### src/rtl/hazard_pkg.sv
// Shared encodings for the multicore hazard unit.
package hazard_pkg;
  localparam logic [1:0] FWD_RF = 2'b00;
  localparam logic [1:0] FWD_W  = 2'b01;
  localparam logic [1:0] FWD_M  = 2'b10;

  localparam logic [31:0] REG_ZERO = '0;

  typedef enum logic {
    IDLE = 1'b0,
    WAIT = 1'b1
  } mem_state_e;
endpackage

### src/rtl/hazard_core.sv
// One core's forwarding selects, local hazard/freeze detection, memory wait FSM,
// timeout flag and saturating stall counter.
module hazard_core
  import hazard_pkg::*;
#(
  parameter int REGW = 5,
  parameter int TOUT = 64,
  parameter int CNTW = 16
) (
  input  logic            clk,
  input  logic            reset_n,
  input  logic            regwriteE_i,
  input  logic            regwriteM_i,
  input  logic            regwriteW_i,
  input  logic            memtoregE_i,
  input  logic            memtoregM_i,
  input  logic [REGW-1:0] writeregE_i,
  input  logic [REGW-1:0] writeregM_i,
  input  logic [REGW-1:0] writeregW_i,
  input  logic [REGW-1:0] rsD_i,
  input  logic [REGW-1:0] rtD_i,
  input  logic [REGW-1:0] rsE_i,
  input  logic [REGW-1:0] rtE_i,
  input  logic            branchD_i,
  input  logic            jumpD_i,
  input  logic            jalD_i,
  input  logic            jalE_i,
  input  logic            jalM_i,
  input  logic            memreqM_i,
  input  logic            dmem_ready_i,
  input  logic            perf_clr_i,
  input  logic            stallD_i,
  output logic [1:0]      forwardAE_o,
  output logic [1:0]      forwardBE_o,
  output logic            forwardAD_o,
  output logic            forwardBD_o,
  output logic            hz_o,
  output logic            freeze_o,
  output logic            timeout_err_o,
  output logic [CNTW-1:0] stall_cnt_o
);
  localparam int TW = $clog2(TOUT + 1);
  localparam logic [TW-1:0] TLAST = TW'(TOUT - 1);
  localparam logic [REGW-1:0] RZ = REG_ZERO[REGW-1:0];

  mem_state_e      state_q, state_d;
  logic [TW-1:0]   wcnt_q, wcnt_d;
  logic            terr_q, terr_d;
  logic [CNTW-1:0] scnt_q, scnt_d;
  logic            lwstall, brstall, jstall, jalstall;

  function automatic logic [1:0] fwd_sel(input logic [REGW-1:0] src,
                                         input logic [REGW-1:0] wm, input logic rwm,
                                         input logic [REGW-1:0] ww, input logic rww);
    if (src != RZ && src == wm && rwm)      return FWD_M;
    else if (src != RZ && src == ww && rww) return FWD_W;
    else                                    return FWD_RF;
  endfunction

  assign forwardAE_o = fwd_sel(rsE_i, writeregM_i, regwriteM_i, writeregW_i, regwriteW_i);
  assign forwardBE_o = fwd_sel(rtE_i, writeregM_i, regwriteM_i, writeregW_i, regwriteW_i);
  assign forwardAD_o = (rsD_i != RZ) && (rsD_i == writeregM_i) && regwriteM_i;
  assign forwardBD_o = (rtD_i != RZ) && (rtD_i == writeregM_i) && regwriteM_i;

  assign lwstall  = memtoregE_i && (rtE_i != RZ) && (rsD_i == rtE_i || rtD_i == rtE_i);
  assign brstall  = branchD_i &&
                    ((regwriteE_i && writeregE_i != RZ &&
                      (writeregE_i == rsD_i || writeregE_i == rtD_i)) ||
                     (memtoregM_i && (writeregM_i == rsD_i || writeregM_i == rtD_i)));
  assign jstall   = jumpD_i && !jalD_i;
  assign jalstall = jalE_i || jalM_i;
  assign hz_o     = lwstall || brstall || jstall || jalstall;
  assign freeze_o = memreqM_i && !dmem_ready_i;

  always_comb begin
    state_d = state_q;
    wcnt_d  = wcnt_q;
    terr_d  = terr_q;
    case (state_q)
      IDLE: if (freeze_o) begin
        state_d = WAIT;
        wcnt_d  = '0;
      end
      WAIT: begin
        if (dmem_ready_i)          state_d = IDLE;
        else if (wcnt_q != TLAST)  wcnt_d  = wcnt_q + TW'(1);
      end
      default: state_d = IDLE;
    endcase
    // Sticky: once a wait has lasted TOUT cycles the flag stays until reset.
    if (state_d == WAIT && wcnt_d == TLAST) terr_d = 1'b1;
  end

  always_comb begin
    scnt_d = scnt_q;
    if (perf_clr_i)                       scnt_d = '0;
    else if (stallD_i && scnt_q != '1)    scnt_d = scnt_q + CNTW'(1);
  end

  always_ff @(posedge clk or negedge reset_n) begin
    if (!reset_n) begin
      state_q <= IDLE;
      wcnt_q  <= '0;
      terr_q  <= 1'b0;
      scnt_q  <= '0;
    end else begin
      state_q <= state_d;
      wcnt_q  <= wcnt_d;
      terr_q  <= terr_d;
      scnt_q  <= scnt_d;
    end
  end

  assign timeout_err_o = terr_q;
  assign stall_cnt_o   = scnt_q;
endmodule

### src/rtl/hazard_mc.sv
// N-core hazard unit: per-core hazard logic plus optional lockstep combining of
// hazards and memory freezes across cores.
module hazard_mc
  import hazard_pkg::*;
#(
  parameter int NCORES   = 2,
  parameter int REGW     = 5,
  parameter int LOCKSTEP = 1,
  parameter int TOUT     = 64,
  parameter int CNTW     = 16
) (
  input  logic                   clk,
  input  logic                   reset_n,
  input  logic [NCORES-1:0]      regwriteE,
  input  logic [NCORES-1:0]      regwriteM,
  input  logic [NCORES-1:0]      regwriteW,
  input  logic [NCORES-1:0]      memtoregE,
  input  logic [NCORES-1:0]      memtoregM,
  input  logic [NCORES*REGW-1:0] writeregE,
  input  logic [NCORES*REGW-1:0] writeregM,
  input  logic [NCORES*REGW-1:0] writeregW,
  input  logic [NCORES*REGW-1:0] rsD,
  input  logic [NCORES*REGW-1:0] rtD,
  input  logic [NCORES*REGW-1:0] rsE,
  input  logic [NCORES*REGW-1:0] rtE,
  input  logic [NCORES-1:0]      branchD,
  input  logic [NCORES-1:0]      jumpD,
  input  logic [NCORES-1:0]      jalD,
  input  logic [NCORES-1:0]      jalE,
  input  logic [NCORES-1:0]      jalM,
  input  logic [NCORES-1:0]      memreqM,
  input  logic [NCORES-1:0]      dmem_ready,
  input  logic                   perf_clr,
  output logic [NCORES*2-1:0]    forwardAE,
  output logic [NCORES*2-1:0]    forwardBE,
  output logic [NCORES-1:0]      forwardAD,
  output logic [NCORES-1:0]      forwardBD,
  output logic [NCORES-1:0]      stallF,
  output logic [NCORES-1:0]      stallD,
  output logic [NCORES-1:0]      stallE,
  output logic [NCORES-1:0]      stallM,
  output logic [NCORES-1:0]      flushE,
  output logic [NCORES-1:0]      timeout_err,
  output logic [NCORES*CNTW-1:0] stall_cnt
);
  logic [NCORES-1:0] hz, frz, any_hz, any_frz;

  for (genvar gi = 0; gi < NCORES; gi++) begin : g_core
    hazard_core #(.REGW(REGW), .TOUT(TOUT), .CNTW(CNTW)) u_core (
      .clk          (clk),
      .reset_n      (reset_n),
      .regwriteE_i  (regwriteE[gi]),
      .regwriteM_i  (regwriteM[gi]),
      .regwriteW_i  (regwriteW[gi]),
      .memtoregE_i  (memtoregE[gi]),
      .memtoregM_i  (memtoregM[gi]),
      .writeregE_i  (writeregE[gi*REGW +: REGW]),
      .writeregM_i  (writeregM[gi*REGW +: REGW]),
      .writeregW_i  (writeregW[gi*REGW +: REGW]),
      .rsD_i        (rsD[gi*REGW +: REGW]),
      .rtD_i        (rtD[gi*REGW +: REGW]),
      .rsE_i        (rsE[gi*REGW +: REGW]),
      .rtE_i        (rtE[gi*REGW +: REGW]),
      .branchD_i    (branchD[gi]),
      .jumpD_i      (jumpD[gi]),
      .jalD_i       (jalD[gi]),
      .jalE_i       (jalE[gi]),
      .jalM_i       (jalM[gi]),
      .memreqM_i    (memreqM[gi]),
      .dmem_ready_i (dmem_ready[gi]),
      .perf_clr_i   (perf_clr),
      .stallD_i     (stallD[gi]),
      .forwardAE_o  (forwardAE[gi*2 +: 2]),
      .forwardBE_o  (forwardBE[gi*2 +: 2]),
      .forwardAD_o  (forwardAD[gi]),
      .forwardBD_o  (forwardBD[gi]),
      .hz_o         (hz[gi]),
      .freeze_o     (frz[gi]),
      .timeout_err_o(timeout_err[gi]),
      .stall_cnt_o  (stall_cnt[gi*CNTW +: CNTW])
    );
  end

  if (LOCKSTEP != 0) begin : g_lockstep
    assign any_hz  = {NCORES{|hz}};
    assign any_frz = {NCORES{|frz}};
  end else begin : g_indep
    assign any_hz  = hz;
    assign any_frz = frz;
  end

  // A frozen pipe holds E, so a hazard must not bubble over the held instruction.
  assign stallF = any_hz | any_frz;
  assign stallD = any_hz | any_frz;
  assign stallE = any_frz;
  assign stallM = any_frz;
  assign flushE = any_hz & ~any_frz;
endmodule

### config.mk
export PLATFORM = asap7
export DESIGN_NAME = hazard_mc
export DESIGN_NICKNAME = d
export VERILOG_FILES = /design/src/rtl/hazard_pkg.sv /design/src/rtl/hazard_core.sv /design/src/rtl/hazard_mc.sv
export SDC_FILE = /design/constraint.sdc
export NUM_CORES = 1
export LEC_CHECK = 0
export BUFFER_PORTS_ARGS = -buffer_cell BUFx2_ASAP7_75t_R
export CAP_MARGIN = 20
export CORE_MARGIN = 0.5
export CORE_UTILIZATION = 45
export CORNER = TC
export DETAILED_ROUTE_END_ITERATION = 6
export PLACE_DENSITY = 0.82
export RECOVER_POWER = 50
export SLEW_MARGIN = 25
export SYNTH_ARGS = -nofsm -noshare
export SYNTH_HDL_FRONTEND = slang
export SYNTH_HIERARCHICAL = 1
export SYNTH_MINIMUM_KEEP_SIZE = 0
export SYNTH_SLANG_ARGS = --single-unit
### constraint.sdc
# times in ps, capacitances in fF
create_clock -name clk -period 500 [get_ports clk]
set_input_delay 50 -clock clk [delete_from_list [all_inputs] [get_ports clk]]
set_output_delay 50 -clock clk [all_outputs]
set_load 5 [all_outputs]
==> impl_metrics.ini, run 1 <==
[drt]
drc = 0
dr.pass1.iters = 4
ant_nets = 0
viasPerCell = 6.83
drtIter0Drc = 89
vias = 5120
routedWlPerCell_um = 1.79
wl_mm = 1.35

[die]
start_util_pct = 45.6
boundaryPins = 153
die_x_um = 13.0
coreArea_um2 = 141
die_area_um2 = 168
die-height_um = 13.0
row_count = 44

[run_status]
status = complete, no violations

[placed_design]
gp_congestion = 0.550
port_buffers = 152
dp_slack_ps = 39.1
detailed_place_hpwl_mm = 1.11
postPlaceCellArea_um2 = 79.0

[cells_and_area]
syn_to_final_growth_pct = 24.1
multiInputGateArea_um2 = 41.3
drive_above_1_share_pct = 49.1
insertedDiodeCount = 0
nets = 758
regArea_um2 = 19.0
stdcell_area_um2 = 79.8
fillers = 675

[clocking]
ctsResizeCount = 0
cts_setup_buffers = 0
numCtsBuffers = 5
clkTransAtPathRegs_ps = 28
cts_tree = built
cts_buffer_depth = 2
holdBufCountCts = 0
h-tree-depth = 2
clock_tree.root_cell = BUFx4
cts_sinks = 50
clk_latency_ps = 58

[worst_setup_path]
rr_endpoint = g_core[1].u_core/stall_cnt_o[11]
worstPathArrival_ps = 352
path_max_fanout = 10
slowest_delay_ps = 58
r2r_slack_ps = 180
r2r-start = g_core[1].u_core/stall_cnt_o[1]
endpoint_kind = primary output
cp-start-kind = primary input
path_cells = BUFx2 -> OR5x1 -> OA211x2 -> OR4x1 -> OR3x1 -> OR3x1 -> BUFx2
cp_data_required_time_ps = 450
worstSetupStartpoint = rtE[9]
crit_slowest_cell = OR3x1
crit_type = primary input to primary output
r2r_cells = 5

[global_route]
grt_pass1_vias = 5086
gr-max-usage-layer = M2
grt_util_all_layers_pct = 9.87
grt.overflow.total = 0
grtUsagem2_pct = 21.3
grt_start_max_net_pins = 51
m4_usage_pct = 3.35
grt_pass1_wl_mm = 2.19
grtUsagem3_pct = 21.1

[synth]
syn_avg_cell_area_um2 = 0.138
ys_ff_latch = 50
syn_inst = 467
synth_cell_type_count = 33
yosys_warnings = 34
yosysSeqAreaShare_pct = 29.5
syn_area_um2 = 64.3

[timing]
min_period_over_period_pct = 80.4
worst_pin_slew_ps = 218
tns_ps = 0
timing.final.crit_period_ps = 402
max_slew_margin_pct = 32.0
fin_skew_ps = 3.65
rsz0062_at_grt = no
drv_slew = 0
hold_viol = 0
fmax_mhz = 2490
worst_slack_ps = 98.2
setup_viol = 0

[power]
power_density_nw_per_um2 = 3130
peakVddDrop_mv = 1.57
leakage_nw = 60.0

[hold_path]
hold_class = primary input to flip-flop
min_from = memreqM[0]
min_path_cells = 2
hold_end = g_core[0].u_core/state_q

[job]
maxCapViolCount = 0
## placed cells by master (no fill, tap or decap), types with 2 or more instances in the layout
master / count
OA21x2: 16
AND2x2: 13
INVx3: 2
NOR3x1: 6
AOI21x1: 7
AO31x2: 2
XNOR2x2: 107
AO21x1: 8
NAND2x1: 8
OAI21x1: 13
OA211x2: 13
OR3x1: 21
OR4x1: 22
OR5x1: 13
TIEHIx1: 50
NOR2x1: 19
DFFASRHQNx1: 50
AND3x2: 2
AOI211x1: 2
OR2x2: 8
INVx1: 64
BUFx4: 5
AND5x1: 17
BUFx2: 152
AND3x1: 19
AND4x1: 14
## critical path, delay by kind of cell
family / cells / cell delay, ps
AOI/OAI and AO/OA: 1 / 43
buffers and inverters: 2 / 68
and+or+nand+nor: 4 / 188
## stage by stage
stage | cells | total power, mW | util [%] | hold WS, ps
2_1_floorplan | 515 | 0.155 | - | 28.8
6_report | 750 | 0.250 | 56.5 | 11.0
3_5_place_dp | 742 | 0.187 | 55.9 | 56.5
5_1_grt | 750 | 0.259 | 56.5 | 8.82
4_1_cts | 750 | 0.251 | 56.5 | 10.1
3_3_place_gp | 742 | 0.186 | 55.9 | 55.8
## state kept, by name (all words and copies together) (netlist names)
signal / count
g_core.u_core/wcnt_q: 14
g_core.u_core/stall_cnt_o: 32
g_core.u_core/state_q: 2
g_core.u_core/timeout_err_o: 2
## kinds of logic after synthesis
logic type      after synthesis  share of synthesized area, %
other cells                   2                         0.136
buf+inv                      78                          6.19
simple gates                163                          25.1
flops                        50                          29.5
compound gates               66                          12.1
xor+xnor                    108                          27.0
## how the worst max path moves through the flow
stage	to	slack [ps]
global route	stallD[1]	89
detailed placement	g_core[1].u_core/stall_cnt_o[13]	39
floorplan	g_core[0].u_core/stall_cnt_o[12]	35
finish	stallD[1]	98
CTS	stallD[1]	97
global placement	g_core[0].u_core/stall_cnt_o[12]	45
## metal layers
metal  part of all wire (%)  wire (µm)  vias to the layer above
M1                        -          -                     1956
M6                        0          0                        0
M3                       50        670                      341
M5                      2.9         39                        0
M7                        0          0                        -
M4                       11        148                       60
M2                       36        486                     2763
## report_power, final
part / switching [mW] / total, mW / internal (mW)
Clock: 0.0380 / 0.0646 / 0.0266
Sequential: 0.00741 / 0.0849 / 0.0774
Combinational: 0.0451 / 0.100 / 0.0550
Total: 0.0905 / 0.250 / 0.159
## layout make-up
class	count	area share, %
Clock inverter	2	0.183
Tap cell	88	3.22
Timing Repair Buffer	153	14.0
Tie cell	50	2.74
Sequential cell	50	23.8
Multi-Input combinational cell	337	51.7
Inverter	64	3.51
Clock buffer	6	0.859
## cells in the mapped netlist
cell / n / area (µm²)
AO21x1: 8 / 0.700
NOR3x1: 6 / 0.962
OA21x2: 16 / 1.63
NOR2x1: 19 / 1.66
AND2x2: 13 / 1.14
OR2x2: 8 / 0.700
OR4x2: 1 / 0.117
OR5x1: 13 / 1.52
OR4x1: 22 / 2.25
OAI22x1: 1 / 0.146
AND5x1: 17 / 1.98
TIEHIx1: 2 / 0.0875
AND4x1: 14 / 1.43
BUFx3: 1 / 0.0875
BUFx2: 11 / 0.802
INVx1: 64 / 2.80
AO22x1: 1 / 0.131
AOI211x1: 2 / 0.350
OA211x2: 13 / 1.52
XNOR2x2: 107 / 17.2
OA22x2: 1 / 0.146
AND3x2: 2 / 0.204
OR3x1: 21 / 1.84
NAND2x1: 8 / 0.700
AOI21x1: 7 / 0.816
AND3x1: 19 / 1.66
XNOR2x1: 1 / 0.175
OAI21x1: 13 / 1.52
AOI22x1: 1 / 0.146
BUFx6f: 2 / 0.292
DFFASRHQNx1: 50 / 19.0
OA31x2: 1 / 0.219
AO31x2: 2 / 0.467
(Power assumes the default switching activity.)
==> run 2: changes to the inputs <==
ABC_AREA = 1   (was default)
PLACE_DENSITY = 0.83   (was 0.82)
clock period = 330 ps   (was 500 ps; I/O delays follow)
==> impl_metrics.ini, run 2 <==
[run_status]
status = complete, no violations

[die]
die_x_um = 14.3
boundaryPins = 153
die_area_um2 = 204
row_count = 49
die-height_um = 14.3
coreArea_um2 = 175
start_util_pct = 45.3

[global_route]
grt_pass1_vias = 6122
grt.overflow.total = 0
grt_start_max_net_pins = 51
grt_util_all_layers_pct = 9.49
grt_pass1_wl_mm = 2.63

[clocking]
h-tree-depth = 2
cts_sinks = 50
cts_tree = built
ctsResizeCount = 0
numCtsBuffers = 5
cts_setup_buffers = 0
clk_latency_ps = 59
clkTransAtPathRegs_ps = 29
clock_tree.root_cell = BUFx4
cts_buffer_depth = 2
holdBufCountCts = 0

[worst_setup_path]
path_cells = NOR2x2 -> NAND2x2 -> NOR2x2 -> NAND2x2 -> OAI21x1 -> BUFx6f -> INVx6 -> AO21x2 -> NOR2x2
critPathMostFrequentCell = NOR2x2
crit_slowest_cell = DFFASRHQNx1
cp_data_required_time_ps = 371
cp-start-kind = flip-flop
endpoint_kind = flip-flop
crit_type = flip-flop to flip-flop
slowest_delay_ps = 83
path_max_fanout = 10
worstPathArrival_ps = 352

[cells_and_area]
fillers = 924
largest_reg_flops = 32
insertedDiodeCount = 0
final_cell_mix = BUFx2 (157), INVx1 (85), NOR2x1 (81)
regArea_um2 = 19.0
syn_to_final_growth_pct = 24.9
instances_no_fill = 969
drive_above_1_share_pct = 43.6
fin_util_pct = 56.6
multiInputGateArea_um2 = 54.4
final_common_cell = BUFx2
nets = 968

[timing]
fmax_mhz = 3220
min_period_over_period_pct = 94.2
timing.final.crit_period_ps = 311
worst_pin_slew_ps = 112
hold_viol = 0
fin_skew_ps = 4.94
setup_viol = 0
drv_slew = 0
max_slew_margin_pct = 65.1
rsz0062_at_grt = no

[drt]
drc = 0
dr.pass1.iters = 4
ant_nets = 0
routedWlPerCell_um = 1.59
drtIter0Drc = 95
viasPerCell = 6.14
wl_mm = 1.54
vias = 5949

[synth]
syn_inst = 634
syn_avg_cell_area_um2 = 0.125
syn_area_um2 = 79.3
yosysMostFrequentCell = INVx1
synth_cell_type_count = 35
synth_common_cells = INVx1 (83), NOR2x1 (81), NAND2x1 (70)
async_reset_ff_share_pct = 100
ys_ff_latch = 50
synth_area_leaders = DFFASRHQNx1 (24%), XOR2x2 (12%), NOR2x1 (8.9%), NAND2x1 (7.7%), XNOR2x2 (7.1%)
yosys_warnings = 34
yosysSeqAreaShare_pct = 23.9
synth_top_cell_by_area = DFFASRHQNx1
synth_top_area_share_pct = 23.9
synthFlopType = DFFASRHQNx1

[hold_path]
hold_class = primary input to async pin

[power]
p_sw_share_pct = 38.6
power_density_nw_per_um2 = 4260
clock_power_share_pct = 22.5
peakVddDrop_mv = 2.09
p_int_mw = 0.259
leakage_nw = 78.0
p_comb_share_pct = 46.4
switching_power_mw = 0.163
power_frac_seq_pct = 31.1

[job]
maxCapViolCount = 0

[placed_design]
gp_congestion = 0.556
detailed_place_hpwl_mm = 1.33
port_buffers = 152
dp.cells = 957
-- run 2: changes by cell type after synthesis, sizes merged, moves of 24 or more --
cell | previous run | this run
NOR2 | 19 | 94
NAND2 | 8 | 79
XOR2 | 0 | 57
XNOR2 | 108 | 35
AOI21 | 7 | 31
INV | 64 | 92
-- run 2: logic make-up after synthesis --
family	after synthesis	synth area share, %
compound gates	108	15.3
xor+xnor	92	18.6
buf+inv	112	7.55
flops	50	23.9
other cells	2	0.110
simple gates	270	34.5
-- run 2: critical path: cells and delay by family (launching register included) --
| family | cells | cell delay, ps |
|---|---|---|
| simple gates | 5 | 104 |
| buf+inv | 2 | 45 |
| flops | 1 | 83 |
| compound gates | 2 | 55 |
-- run 2: final cells by class --
class | instances | share of cell area (%)
repair buffers | 202 | 15.9
well taps | 98 | 2.88
clock buffers | 6 | 0.691
multi-input cells | 470 | 54.8
flip-flops and latches | 50 | 19.1
tie cells | 50 | 2.21
inverters | 92 | 4.31
clock inverters | 1 | 0.0736
-- run 2: power groups by stage --
| stage | clock, mW | sequential, mW | combinational [mW] |
|---|---|---|---|
| floorplan | 0 | 0.134 | 0.139 |
| detailed placement | 0 | 0.135 | 0.195 |
| finish | 0.0951 | 0.131 | 0.196 |
| global route | 0.101 | 0.132 | 0.205 |
| CTS | 0.0968 | 0.131 | 0.196 |
| global placement | 0 | 0.135 | 0.193 |
-- run 2: worst paths after layout --
| check | start | endpoint | slack (ps) | depth (start not counted) |
|---|---|---|---|---|
| min reg2reg | g_core[1].u_core/timeout_err_o | g_core[1].u_core/timeout_err_o | 54 | 1 |
| max in group asynchronous | reset_n | g_core[1].u_core/stall_cnt_o[5] | 220 | 4 |
| min | reset_n | g_core[1].u_core/wcnt_q[0] | 3 | 3 |
| max reg2reg | g_core[0].u_core/stall_cnt_o[0] | g_core[0].u_core/stall_cnt_o[2] | 19 | 9 |
| min in group clk | dmem_ready[1] | g_core[1].u_core/state_q | 7 | 4 |
| max | g_core[0].u_core/stall_cnt_o[0] | g_core[0].u_core/stall_cnt_o[2] | 19 | 9 |
-- run 2: through the flow --
step	area, µm²	setup TNS, ps	hold slack [ps]	power, mW	worst slack [ps]
2_1_floorplan	81.8	-148	11.8	0.273	-8.99
6_report	99.1	0	3.38	0.422	19.1
5_1_grt	99.1	0	3.49	0.438	5.10
4_1_cts	98.9	0	0.289	0.424	17.6
3_5_place_dp	98.1	-490	55.8	0.330	-25.6
3_3_place_gp	98.1	-371	55.4	0.328	-18.9
-- run 2: metal layers --
metal  global-route usage [%]  up-vias  wire, µm
M1                          -     2432         -
M2                       21.7     3135       589
M3                       19.7      324       765
M4                       2.74       58       146
M5                       1.83        0        35
M6                          0        0         0
M7                          0        -         0
==> run 3: changes to the inputs <==
PLACE_DENSITY = 0.73   (was 0.83)
==> impl_metrics.ini, run 3 (same netlist as run 2, synthesis figures left out) <==
[power]
peakVddDrop_mv = 1.99
leakage_nw = 77.2
power_density_nw_per_um2 = 4430

[drt]
vias = 6006
ant_nets = 0
wirelength_m2_um = 615
dr.pass1.iters = 3
wl_mm = 1.54
drtIter0Drc = 101
drc = 0
routedWlPerCell_um = 1.60
m3_wirelength_um = 731
dr_wl_m4_um = 165
viasPerCell = 6.24

[timing]
worst_pin_slew_ps = 107
hold_viol = 0
drv_slew = 0
timing.final.crit_period_ps = 313
max_slew_margin_pct = 66.4
fin_skew_ps = 4.74
fmax_mhz = 3190
worst_slack_ps = 16.8
rsz0062_at_grt = no
min_period_over_period_pct = 94.9
setup_viol = 0

[die]
die-height_um = 14.3
boundaryPins = 153
coreArea_um2 = 175
row_count = 49
die_area_um2 = 204
die_x_um = 14.3
start_util_pct = 45.3

[global_route]
grt.overflow.total = 0
grt_pass1_wl_mm = 2.60
grt_pass1_vias = 5869
grt_start_max_net_pins = 51
grt_util_all_layers_pct = 9.42

[hold_path]
min_path_cells = 3
hold_class = primary input to flip-flop

[cells_and_area]
nets = 961
regArea_um2 = 19.0
syn_to_final_growth_pct = 24.5
fin_util_pct = 56.4
stdcell_area_um2 = 98.7
final_common_cell = BUFx2
instances_no_fill = 963
insertedDiodeCount = 0
fillers = 987
multiInputGateArea_um2 = 54.4
drive_above_1_share_pct = 43.5
final_cell_mix = BUFx2 (158), INVx1 (83), NOR2x1 (81)
largest_reg_flops = 32

[clocking]
ctsResizeCount = 0
clkTransAtPathRegs_ps = 27
h-tree-depth = 2
clock_tree.root_cell = BUFx4
cts_buffer_depth = 2
cts_sinks = 50
numCtsBuffers = 5
clk_latency_ps = 60
cts_tree = built

[worst_setup_path]
worstPathArrival_ps = 280
cp-start-kind = primary input
crit_type = primary input to primary output
path_max_fanout = 4
endpoint_kind = primary output
r2r_cells = 9
cp_data_required_time_ps = 297

[placed_design]
detailed_place_hpwl_mm = 1.31
port_buffers = 152
postPlaceCellArea_um2 = 97.5
gp_congestion = 0.569
dp.cells = 950
dp_slack_ps = -21.0

[run_status]
status = complete, no violations

[job]
maxCapViolCount = 0
==> run 3: final timing paths <==
path                                                 start                               end  slack (ps)
min                                             memreqM[1]          g_core[1].u_core/state_q           2
min in group asynchronous                          reset_n        g_core[1].u_core/wcnt_q[1]          20
max                                                 rsD[7]                         stallF[0]          17
max in group asynchronous                          reset_n  g_core[1].u_core/stall_cnt_o[11]         205
min reg2reg                 g_core[0].u_core/timeout_err_o    g_core[0].u_core/timeout_err_o          54
max reg2reg                g_core[0].u_core/stall_cnt_o[0]   g_core[0].u_core/stall_cnt_o[1]          21
==> run 3: metrics by stage <==
stage          TNS, ps  hold slack (ps)  power [mW]
5_1_grt              0            0.445       0.455
4_1_cts              0           0.0621       0.440
6_report             0             1.94       0.437
2_1_floorplan     -148             11.8       0.273
3_5_place_dp      -424             55.6       0.329
3_3_place_gp      -305             55.3       0.328
==> run 3: metal layers <==
layer | vias up | share of wire, % | GRT usage [%]
M1 | 2419 | - | -
M2 | 3199 | 40 | 21.9
M3 | 340 | 47 | 18.7
M4 | 48 | 11 | 3.75
M5 | 0 | 1.7 | 1.55
M6 | 0 | 0 | 0
M7 | - | 0 | 0
==> run 3: critical path, cell delays in order <==
cell and delay, ps:
BUFx2 21, XOR2x2 28, OR2x2 23, OR3x1 32
AOI21x1 15, OAI21x1 11, NAND2x1 14, NOR2x1 20
NAND2x2 26, BUFx3 26, BUFx2 28
==> run 3: power by group <==
group / switching (mW) / internal [mW]
clock: 0.0583 / 0.0534
sequential: 0.00966 / 0.122
combinational: 0.0970 / 0.0973
==> run 3: cell type report <==
type | count | share of cell area [%]
flip-flops and latches | 50 | 19.2
repair buffers | 195 | 15.3
tie cells | 50 | 2.22
inverters | 92 | 4.36
well taps | 98 | 2.89
clock buffers | 8 | 0.975
multi-input cells | 470 | 55.1
==> run 3: what timing repair did <==
action                                 CTS  global route
hold buffers                             0             3
setup buffers                            0             0
endpoints found under the hold margin    0            13
